===== config.mk =====
export PLATFORM = asap7
export DESIGN_NAME = pa_cal_accum
export DESIGN_NICKNAME = d
export VERILOG_FILES = /design/src/rtl/pa_cal_accum.sv
export SDC_FILE = /design/constraint.sdc
export NUM_CORES = 1
export LEC_CHECK = 0
export BUFFER_PORTS_ARGS = -buffer_cell BUFx2_ASAP7_75t_R
export CAP_MARGIN = 40
export CORE_ASPECT_RATIO = 1.75
export CORE_MARGIN = 2
export CORE_UTILIZATION = 30
export CORNER = BC
export CTS_CLUSTER_DIAMETER = 25
export DETAILED_ROUTE_END_ITERATION = 10
export PLACE_DENSITY = 0.58
export SETUP_SLACK_MARGIN = 15.0
export SYNTH_ARGS = -nofsm -noshare
export SYNTH_HDL_FRONTEND = slang
export SYNTH_SLANG_ARGS = --single-unit

===== constraint.sdc =====
# times in ps, capacitances in fF
create_clock -name i_clk -period 1140 [get_ports i_clk]
set_clock_uncertainty 20 [all_clocks]
set_input_delay 57 -clock i_clk [delete_from_list [all_inputs] [get_ports i_clk]]
set_output_delay 57 -clock i_clk [all_outputs]
set_load 1 [all_outputs]

===== src/rtl/pa_cal_accum.sv =====
// Purpose : accumulates a framed stream of unsigned samples into sum/count and
//           hands them to the mean divider as dividend/divisor with a start pulse.
// Latency : last beat accepted at edge N -> o_start high during cycle N+1.
// Backpr. : o_ready drops from the start pulse until i_div_done is seen; upstream holds.
//
// Ports:
//   i_clk, i_rst_n              clock (rising edge), async active-low reset
//   i_valid/i_data/i_last       sample stream in, accepted when i_valid & o_ready
//   o_ready                     block can take a sample this cycle
//   i_clear                     synchronous abort of a frame in progress
//   o_start                     one-cycle divider kick
//   o_dividend/o_divisor        frame sum (mod 2^SIZE_DATA) / frame sample count
//   o_overflow                  sum or count wrapped in the current/last frame
//   i_div_done                  divider finished, result consumed
//   o_busy                      any state other than IDLE
module pa_cal_accum #(
  parameter int SIZE_DATA = 32
) (
  input  logic                 i_clk,
  input  logic                 i_rst_n,
  input  logic                 i_valid,
  input  logic [SIZE_DATA-1:0] i_data,
  input  logic                 i_last,
  output logic                 o_ready,
  input  logic                 i_clear,
  output logic                 o_start,
  output logic [SIZE_DATA-1:0] o_dividend,
  output logic [SIZE_DATA-1:0] o_divisor,
  output logic                 o_overflow,
  input  logic                 i_div_done,
  output logic                 o_busy
);

  typedef enum logic [1:0] {
    S_IDLE  = 2'd0,
    S_ACC   = 2'd1,
    S_START = 2'd2,
    S_WAIT  = 2'd3
  } state_t;

  localparam logic [SIZE_DATA-1:0] ONE = SIZE_DATA'(1);

  state_t               state_q, state_d;
  logic [SIZE_DATA-1:0] sum_q, count_q, dividend_q, divisor_q;
  logic                 ovf_q;

  logic                 accept;
  logic [SIZE_DATA:0]   sum_add;   // extra bit is the carry-out of the running sum
  logic [SIZE_DATA-1:0] count_inc;
  logic                 count_wrap;

  assign accept     = i_valid & o_ready;
  assign sum_add    = {1'b0, sum_q} + {1'b0, i_data};
  assign count_inc  = count_q + ONE;
  assign count_wrap = &count_q;

  always_ff @(posedge i_clk or negedge i_rst_n) begin
    if (!i_rst_n) state_q <= S_IDLE;
    else          state_q <= state_d;
  end

  always_comb begin
    state_d = state_q;
    o_ready = 1'b0;
    o_start = 1'b0;
    o_busy  = 1'b1;
    case (state_q)
      S_IDLE: begin
        o_ready = 1'b1;
        o_busy  = 1'b0;
        if (accept) state_d = i_last ? S_START : S_ACC;
      end
      S_ACC: begin
        o_ready = 1'b1;
        // Abort takes priority over a simultaneous last beat.
        if (i_clear)                state_d = S_IDLE;
        else if (accept && i_last)  state_d = S_START;
      end
      S_START: begin
        o_start = 1'b1;
        state_d = S_WAIT;
      end
      S_WAIT: begin
        if (i_div_done) state_d = S_IDLE;
      end
      default: state_d = S_IDLE;
    endcase
  end

  // Dividend/divisor are captured on the last accepted beat so they are already
  // valid in the START cycle and stay frozen through WAIT and any aborted frame.
  always_ff @(posedge i_clk or negedge i_rst_n) begin
    if (!i_rst_n) begin
      sum_q      <= '0;
      count_q    <= '0;
      ovf_q      <= 1'b0;
      dividend_q <= '0;
      divisor_q  <= ONE;
    end else begin
      if (state_q == S_IDLE && accept) begin
        sum_q   <= i_data;
        count_q <= ONE;
        ovf_q   <= 1'b0;
        if (i_last) begin
          dividend_q <= i_data;
          divisor_q  <= ONE;
        end
      end else if (state_q == S_ACC && !i_clear && accept) begin
        sum_q   <= sum_add[SIZE_DATA-1:0];
        count_q <= count_inc;
        ovf_q   <= ovf_q | sum_add[SIZE_DATA] | count_wrap;
        if (i_last) begin
          dividend_q <= sum_add[SIZE_DATA-1:0];
          divisor_q  <= count_inc;
        end
      end
    end
  end

  assign o_dividend = dividend_q;
  assign o_divisor  = divisor_q;
  assign o_overflow = ovf_q;

endmodule

Word level (Yosys, flattened, before mapping):

Cells that the tools add are included.

* bits in registers: 131
* input bits: 38
* output and inout bits: 68
* word-level logic and storage cells: 53

* $add $sub $neg: 2
* equal/unequal tests: 8
* multiplexer cells: 23
* bitwise logic cells: 3
* reduce and logical (&&, ||, !) cells: 11

Operators by type and width (number)
* two-way mux 32 bit: 12
* adder 32 x 32 -> 33 bit: 1
* adder 32 x 1 -> 32 bit, second input constant: 1
* AND reduction 32 bit: 1
* two-way mux 2 bit: 5
* inequality test 2 bit, second input constant: 4
* case mux 2 bit (4 select lines): 1
* AND reduction 3 bit: 2
* two-way mux 1 bit: 5
* equality test 2 bit, second input constant: 2
* logical AND 1 bit: 4
* inequality test 3 bit, second input constant: 1
* equality test 2 x 1 -> 1 bit, second input constant: 1
* logical NOT 2 bit: 1
* bitwise OR 1 bit: 2
* nonzero test 2 bit: 1
* OR reduction 2 bit: 1
* bitwise AND 1 bit: 1
* logical NOT 1 bit: 1

Longest topological paths before layout:

Gate-level depths: netlist of the first run.

* depth after elaboration: 8
* depth in mapped cells: 12

Least setup slack after synthesis of the first run:

No wires, ideal clock.

* kind: register to register
* from: register count_q[3]
* to: register count_q[31]
* setup time: 14.6 ps
* arrival: 346.5 ps
* data required time: 1105.4 ps
* slack: 758.9 ps
* cell stages (with the launch flop): 11
* path buffers: 1
* clock period less this slack: 381.1 ps
* cell sequence: DFFASRHQNx1 OR5x1 OR4x1 BUFx6f OR5x1 OR3x1 OR4x1 OR3x2 OR2x2 XOR2x2 AND2x4

* cells in the longest elaborated chain, start to end: 3

Ends and longest elaborated chain
* from (decl): line 44 `logic [SIZE_DATA-1:0] sum_q, count_q, dividend_q, divisor_q;`
* from (signal assigned): line 110 `count_q <= count_inc;`
* adder 32 x 1 -> 32 bit: line 54 `assign count_inc = count_q + ONE;`
* two-way mux 32 bit: line 108 `end else if (state_q == S_ACC && !i_clear && accept) begin`
* two-way mux 32 bit: line 100 `if (state_q == S_IDLE && accept) begin`

Every way passes these cells. The select of a mux whose other input is x is not followed.
A chain may end at the register's enable or synchronous reset.

Final worst setup path of the first run:

* from: register count_q[0]
* to: register count_q[31]

Same word-level chain as after synthesis.

==> results of run 1 <==
-- sequential cells by signal, summed over array words and instances, names as in the netlist --
signal	flops
o_overflow	1
sum_q	32
count_q	32
o_dividend	32
state_q	2
o_divisor	32
-- worst paths after layout --
check / cells past startpoint / slack [ps] / endpoint / from
min in group i_clk: 4 / 2 / o_dividend[4]$_DFFE_PN0P_ / i_data[4]
worst max-delay path: 9 / 683 / count_q[31]$_DFFE_PN0P_ / count_q[0]$_DFFE_PN0P_
max in group asynchronous: 5 / 978 / o_divisor[0]$_DFFE_PN1P_ / i_rst_n
worst min-delay path: 3 / 2 / sum_q[13]$_DFFE_PN0P_ / i_rst_n
worst max register to register: 9 / 683 / count_q[31]$_DFFE_PN0P_ / count_q[0]$_DFFE_PN0P_
worst min register to register: 1 / 18 / o_divisor[25]$_DFFE_PN0P_ / o_divisor[25]$_DFFE_PN0P_
-- cells by family after synthesis --
group	synth area share [%]
AO/OA/AOI/OAI	25.8
XOR/XNOR	8.48
adder cells (fa/ha/maj)	0.839
buffers and inverters	7.59
flip-flops	33.2
other	0.0293
AND/OR/NAND/NOR	24.0
-- timing repair --
action / CTS / global route
endpoints found under the hold margin: 36 / 2
resized for setup: 0 / 0
endpoints found under the setup margin: 0 / 0
hold buffers: 7 / 2
-- per-stage QoR --
stage	cells	setup WS (ps)	hold slack, ps
after floorplan	1281	759	11.2
after global placement	1537	689	18.0
after detailed placement	1544	686	18.3
after CTS	1583	683	0.147
after global routing	1585	672	0.715
final	1585	683	1.81
-- power groups by stage --
stage          logic [mW]  registers, mW  clock network [mW]
6_report            0.776          0.317               0.253
5_1_grt             0.811          0.322               0.262
4_1_cts             0.781          0.317               0.256
3_5_place_dp        0.777          0.321                   0
3_3_place_gp        0.766          0.320                   0
2_1_floorplan       0.672          0.302                   0
-- routing by layer --
metal  share of wire, %  vias up
M7                    0        -
M5                  4.1        0
M3                   55      493
M6                    0        0
M4                  7.2       82
M2                   34     6515
M1                    -     4313
-- tightest hold or removal path: cells and delay by family --
kind,cells,cell delay (ps)
buf+inv,3,42
-- layout by cell type (no fill, tap or decap), drive strengths merged, types with 60 or more instances in the layout --
master / synthesis / layout
AO21: 82 / 82
BUF: 70 / 144
AND2: 83 / 83
INV: 139 / 144
DFFASRHQN: 131 / 131
NAND2: 63 / 63
OA21: 68 / 68
TIEHI: 1 / 131
XNOR2: 60 / 60
OR3: 87 / 87
-- layout make-up --
class                   instances  area share [%]
multi-input cells             810            50.2
clock buffers                  18            3.15
flip-flops and latches        131            28.2
inverters                     139            3.45
tie cells                     131            3.25
well taps                     216            3.58
repair buffers                126            6.18
clock inverters                14            1.96
==> flow_summary.yaml, run 1 <==
grt:
  grt_pass1_vias: 10500
  busiest_layer: "M3"
  grt_util_all_layers_pct: 6.68
  m2_usage_pct: 12.4
  grt_util_m4_pct: 2.03
  grt_max_degree: 54
  grt_first_pass_wirelength_um: 5850
  gr-total-overflow: 0
  gr-usage-m3_pct: 15.4
worst_setup_path:
  critPathMaxFanout: 14
  crit_buf_inv: 0
  critical-path-max-stage-delay_ps: 70
  critPathCaptureType: "flop"
  cp-start-kind: "flop"
  worst_ep_arrival_time_ps: 481
  path_delay_family: "simple AND/OR/NAND/NOR gates"
  critPathKind: "flop to flop"
  critPathRequiredTime_ps: 1164
  crit_chain: "OR5x1 -> OR4x1 -> OR5x1 -> OR3x1 -> OR4x1 -> OR3x2 -> OR2x2 -> XOR2x2 -> AND2x4"
  crit_slowest_cell: "OR5x1"
final_layout:
  final_cell_area_um2: 176
  drive_gt1_share_pct: 34.0
  final_util_pct: 36.0
  area_delta_synth_final_pct: 17.9
  diodes: 0
  layout.area.seq_um2: 49.7
  fill_cells: 2441
  fin_nets: 1395
  multi_input_area_um2: 88.5
floorplanning:
  dieArea_um2: 700
  coreArea_um2: 490
  die_width_um: 20.9
  rows: 108
  start_util_pct: 30.5
  dieHeight_um: 33.5
  boundaryPins: 106
sta:
  setup_viol: 0
  slew_headroom_pct: 61.1
  finalHoldViolCount: 0
  rsz0062_at_grt: "false"
  period_minus_slack_ps: 457
  drv_slew: 0
  worst-slew-pin-transition_ps: 124
  fmax_mhz: 2190
  finalSetupTns_ps: 0
  finalCritPeriodShare_pct: 40.1
synth:
  yosys_warnings: 1
  synthTopCellsByCount: "139 x INVx1, 131 x DFFASRHQNx1, 86 x OR3x1, 82 x AND2x2, 82 x AO21x1"
  synth_area_um2: 149
  netlist.area_leader.share_pct: 33.2
  yosys.area.top_type: "DFFASRHQNx1"
  synth_most_common_cell: "INVx1"
  synthFlopType: "DFFASRHQNx1"
  synth-seq-cells: 131
  synth_cells: 1151
  ys_async_sr_fraction_pct: 100
  synthTopCellsByArea: "DFFASRHQNx1 33%, XNOR2x2 6.4%, OR3x1 5.0%, AND2x2 4.8%, AO21x1 4.8%"
  ys_seq_area_share_pct: 33.2
  synth.distinct_cells: 41
  syn_area_per_cell_um2: 0.130
drt:
  ant_nets: 0
  post_drt_wl_per_cell_um: 2.48
  drtIter0Drc: 240
  dr_wl_m3_um: 2160
  first_pass_iters: 4
  num_vias: 11400
  wl_m2_um: 1320
  dr_wl_m4_um: 284
  drc_errors: 0
  wirelength_um: 3920
  vias_per_cell: 7.19
cts:
  cts_made_buffers: 17
  clock_path_buffers: 2
  insertion_delay_ps: 68
  clock-sinks: 131
  h-tree-depth: 4
  postCtsSetupRepairBufs: 0
  cts_root_buffer: "BUFx8"
  clkTransAtPathRegs_ps: 12
  cts_tree: "built"
power_and_ir_drop:
  pwr-share-clk_pct: 18.8
  irDropWorstVdd_mv: 2.11
  p_seq_share_pct: 23.6
  power.leakage_nw: 96.2
  power_density_nw_per_um2: 7640
  p_sw_mw: 0.534
  combPwrFrac_pct: 57.7
  swShare_pct: 39.7
  p_int_mw: 0.812
  p_total_mw: 1.35
placement:
  numPortBuffers: 105
  gp_congestion: 0.566
  place_area_um2: 166
  post-dp-hpwl_um: 2950
status:
  status: "finished, final reports clean"
run:
  max-cap-violations: 0
min_path:
  hold_class: "input pin to async pin"
Power figures use the tool's default switching activity.
==> run 2: changes to the inputs <==
==> constraint.sdc (replaced) <==
# times in ps, capacitances in fF
create_clock -name i_clk -period 450 [get_ports i_clk]
set_clock_uncertainty 20 [all_clocks]
set_input_delay 22.5 -clock i_clk [delete_from_list [all_inputs] [get_ports i_clk]]
set_output_delay 22.5 -clock i_clk [all_outputs]
set_load 1 [all_outputs]
==> flow_summary.yaml, run 2 (synthesis results as in run 1) <==
grt:
  grt_pass1_vias: 11100
  busiest_layer: "M3"
  grt_util_all_layers_pct: 6.79
  grt_util_m4_pct: 1.39
  grt_max_degree: 86
  grt_first_pass_wirelength_um: 6030
  gr-usage-m3_pct: 16.6
  gr-total-overflow: 0
  m2_usage_pct: 12.7
power_and_ir_drop:
  p_total_mw: 3.44
  combPwrFrac_pct: 58.1
  power.leakage_nw: 98.0
  p_int_mw: 2.10
  p_sw_mw: 1.34
  pwr-share-clk_pct: 18.5
  irDropWorstVdd_mv: 5.28
  p_seq_share_pct: 23.4
  swShare_pct: 39.0
  power_density_nw_per_um2: 19200
drt:
  ant_nets: 0
  wirelength_um: 3960
  post_drt_wl_per_cell_um: 2.37
  drtIter0Drc: 325
  drc_errors: 0
  first_pass_iters: 4
  vias_per_cell: 7.07
  num_vias: 11800
placement:
  numPortBuffers: 105
  dp.cells: 1545
  dpl_worst_slack_ps: 65.8
  post-dp-hpwl_um: 2900
  gp_congestion: 0.572
floorplanning:
  die_width_um: 20.9
  coreArea_um2: 490
  dieArea_um2: 700
  boundaryPins: 106
  start_util_pct: 30.5
  dieHeight_um: 33.5
  rows: 108
final_layout:
  diodes: 0
  layout_common_cells: "197 x BUFx2, 139 x INVx1, 131 x DFFASRHQNx1, 131 x TIEHIx1, 85 x OR3x1"
  final_util_pct: 36.7
  final_common_cell: "BUFx2"
  area_delta_synth_final_pct: 20.1
  drive_gt1_share_pct: 37.8
  fin_cells: 1669
  fin_nets: 1480
  fill_cells: 2467
sta:
  period_minus_slack_ps: 385
  rsz0062_at_grt: "false"
  finalCritPeriodShare_pct: 85.5
  drv_slew: 0
  setup_ws_ps: 65.0
  setup_viol: 0
  slew_headroom_pct: 39.9
  worst-slew-pin-transition_ps: 192
  fmax_mhz: 2600
  finalHoldViolCount: 0
  finalSetupTns_ps: 0
min_path:
  hp-start: "i_data[23]"
  hold_class: "input pin to flop"
cts:
  insertion_delay_ps: 65
  cts_made_buffers: 17
  clock_path_buffers: 2
  cts_root_buffer: "BUFx8"
  h-tree-depth: 4
  postCtsSetupRepairBufs: 0
  cts_tree: "built"
  clock-sinks: 131
  clkTransAtPathRegs_ps: 11
status:
  status: "finished, final reports clean"
worst_setup_path:
  critPathCaptureType: "flop"
  critical-path-max-stage-delay_ps: 65
  regToRegStartpoint: "count_q[0]$_DFFE_PN0P_"
  cp-start-kind: "flop"
  critPathKind: "flop to flop"
  crit_slowest_cell: "DFFASRHQNx1"
  path_delay_family: "simple AND/OR/NAND/NOR gates"
  crit_buf_inv: 0
  worst_ep_arrival_time_ps: 410
  critPathMaxFanout: 9
  critPathRequiredTime_ps: 475
  crit_chain: "OR5x1 -> OR4x1 -> OR5x1 -> OR3x1 -> OR4x1 -> OR3x2 -> OR2x2 -> XOR2x2 -> AND2x4"
  setup.worst_path.start: "count_q[0]$_DFFE_PN0P_"
run:
  max-cap-violations: 0
==> run 2: cell types whose count changed in the layout (fill, tap and decap cells not counted) <==
| cell | delta |
|---|---|
| BUFx2 | +84 |
| BUFx16f | -5 |
| BUFx3 | +4 |
| BUFx6f | +4 |
| CKINVDCx6p67 | -4 |
| CKINVDCx5p33 | -3 |
| INVx5 | +3 |
| BUFx12 | +2 |
| BUFx12f | -2 |
| INVx3 | +1 |
==> run 2: routing by layer <==
metal | wire, um | up-vias
M1 | - | 4482
M2 | 1330 | 6767
M3 | 2300 | 472
M4 | 218 | 77
M5 | 102 | 0
M6 | 0 | 0
M7 | 0 | -
==> run 2: what timing repair did <==
item                                    4_1_cts  5_1_grt
endpoints found under the setup margin        0        0
gates resized for setup                       0        0
endpoints found under the hold margin       130        2
hold buffers                                 92        1
==> run 2: stage by stage <==
step	hold WS, ps	instance area, um^2
final	0.438	180
after floorplan	-23.3	155
after global routing	0.0685	180
after CTS	0.296	179
after global placement	18.2	165
after detailed placement	18.4	165
==> run 2: power by group through the flow <==
| stage | combinational, mW | clock [mW] | sequential [mW] |
|---|---|---|---|
| after global routing | 2.09 | 0.661 | 0.817 |
| after global placement | 1.94 | 0 | 0.812 |
| after CTS | 2.01 | 0.645 | 0.806 |
| final | 2.00 | 0.637 | 0.805 |
| after detailed placement | 1.95 | 0 | 0.814 |
| after floorplan | 1.70 | 0 | 0.765 |
==> run 2: cell type report <==
| cell class | instances | area (um^2) | share of cell area, % |
|---|---|---|---|
| Multi-Input combinational cell | 810 | 88.5 | 49.3 |
| Clock buffer | 20 | 6.01 | 3.35 |
| Inverter | 139 | 6.08 | 3.39 |
| Tap cell | 216 | 6.30 | 3.51 |
| Clock inverter | 11 | 1.47 | 0.820 |
| Tie cell | 131 | 5.73 | 3.19 |
| Timing Repair Buffer | 211 | 15.8 | 8.81 |
| Sequential cell | 131 | 49.7 | 27.7 |
==> run 2: final timing paths <==
kind	end	slack, ps	depth (start not counted)
min reg2reg	o_divisor[5]$_DFFE_PN0P_	18	1
min	sum_q[23]$_DFFE_PN0P_	0.4	4
max reg2reg	count_q[31]$_DFFE_PN0P_	65	9
max in group asynchronous	o_divisor[0]$_DFFE_PN1P_	327	5
min in group asynchronous	state_q[0]$_DFFE_PN0P_	2	6
max	count_q[31]$_DFFE_PN0P_	65	9
==> run 2: worst reg2reg max path, stage by stage (launching register included) <==
cell and delay (ps):
DFFASRHQNx1 65, OR5x1 52, OR4x1 33, OR5x1 37, OR3x1 30, OR4x1 41, OR3x2 34, OR2x2 21
XOR2x2 25, AND2x4 13
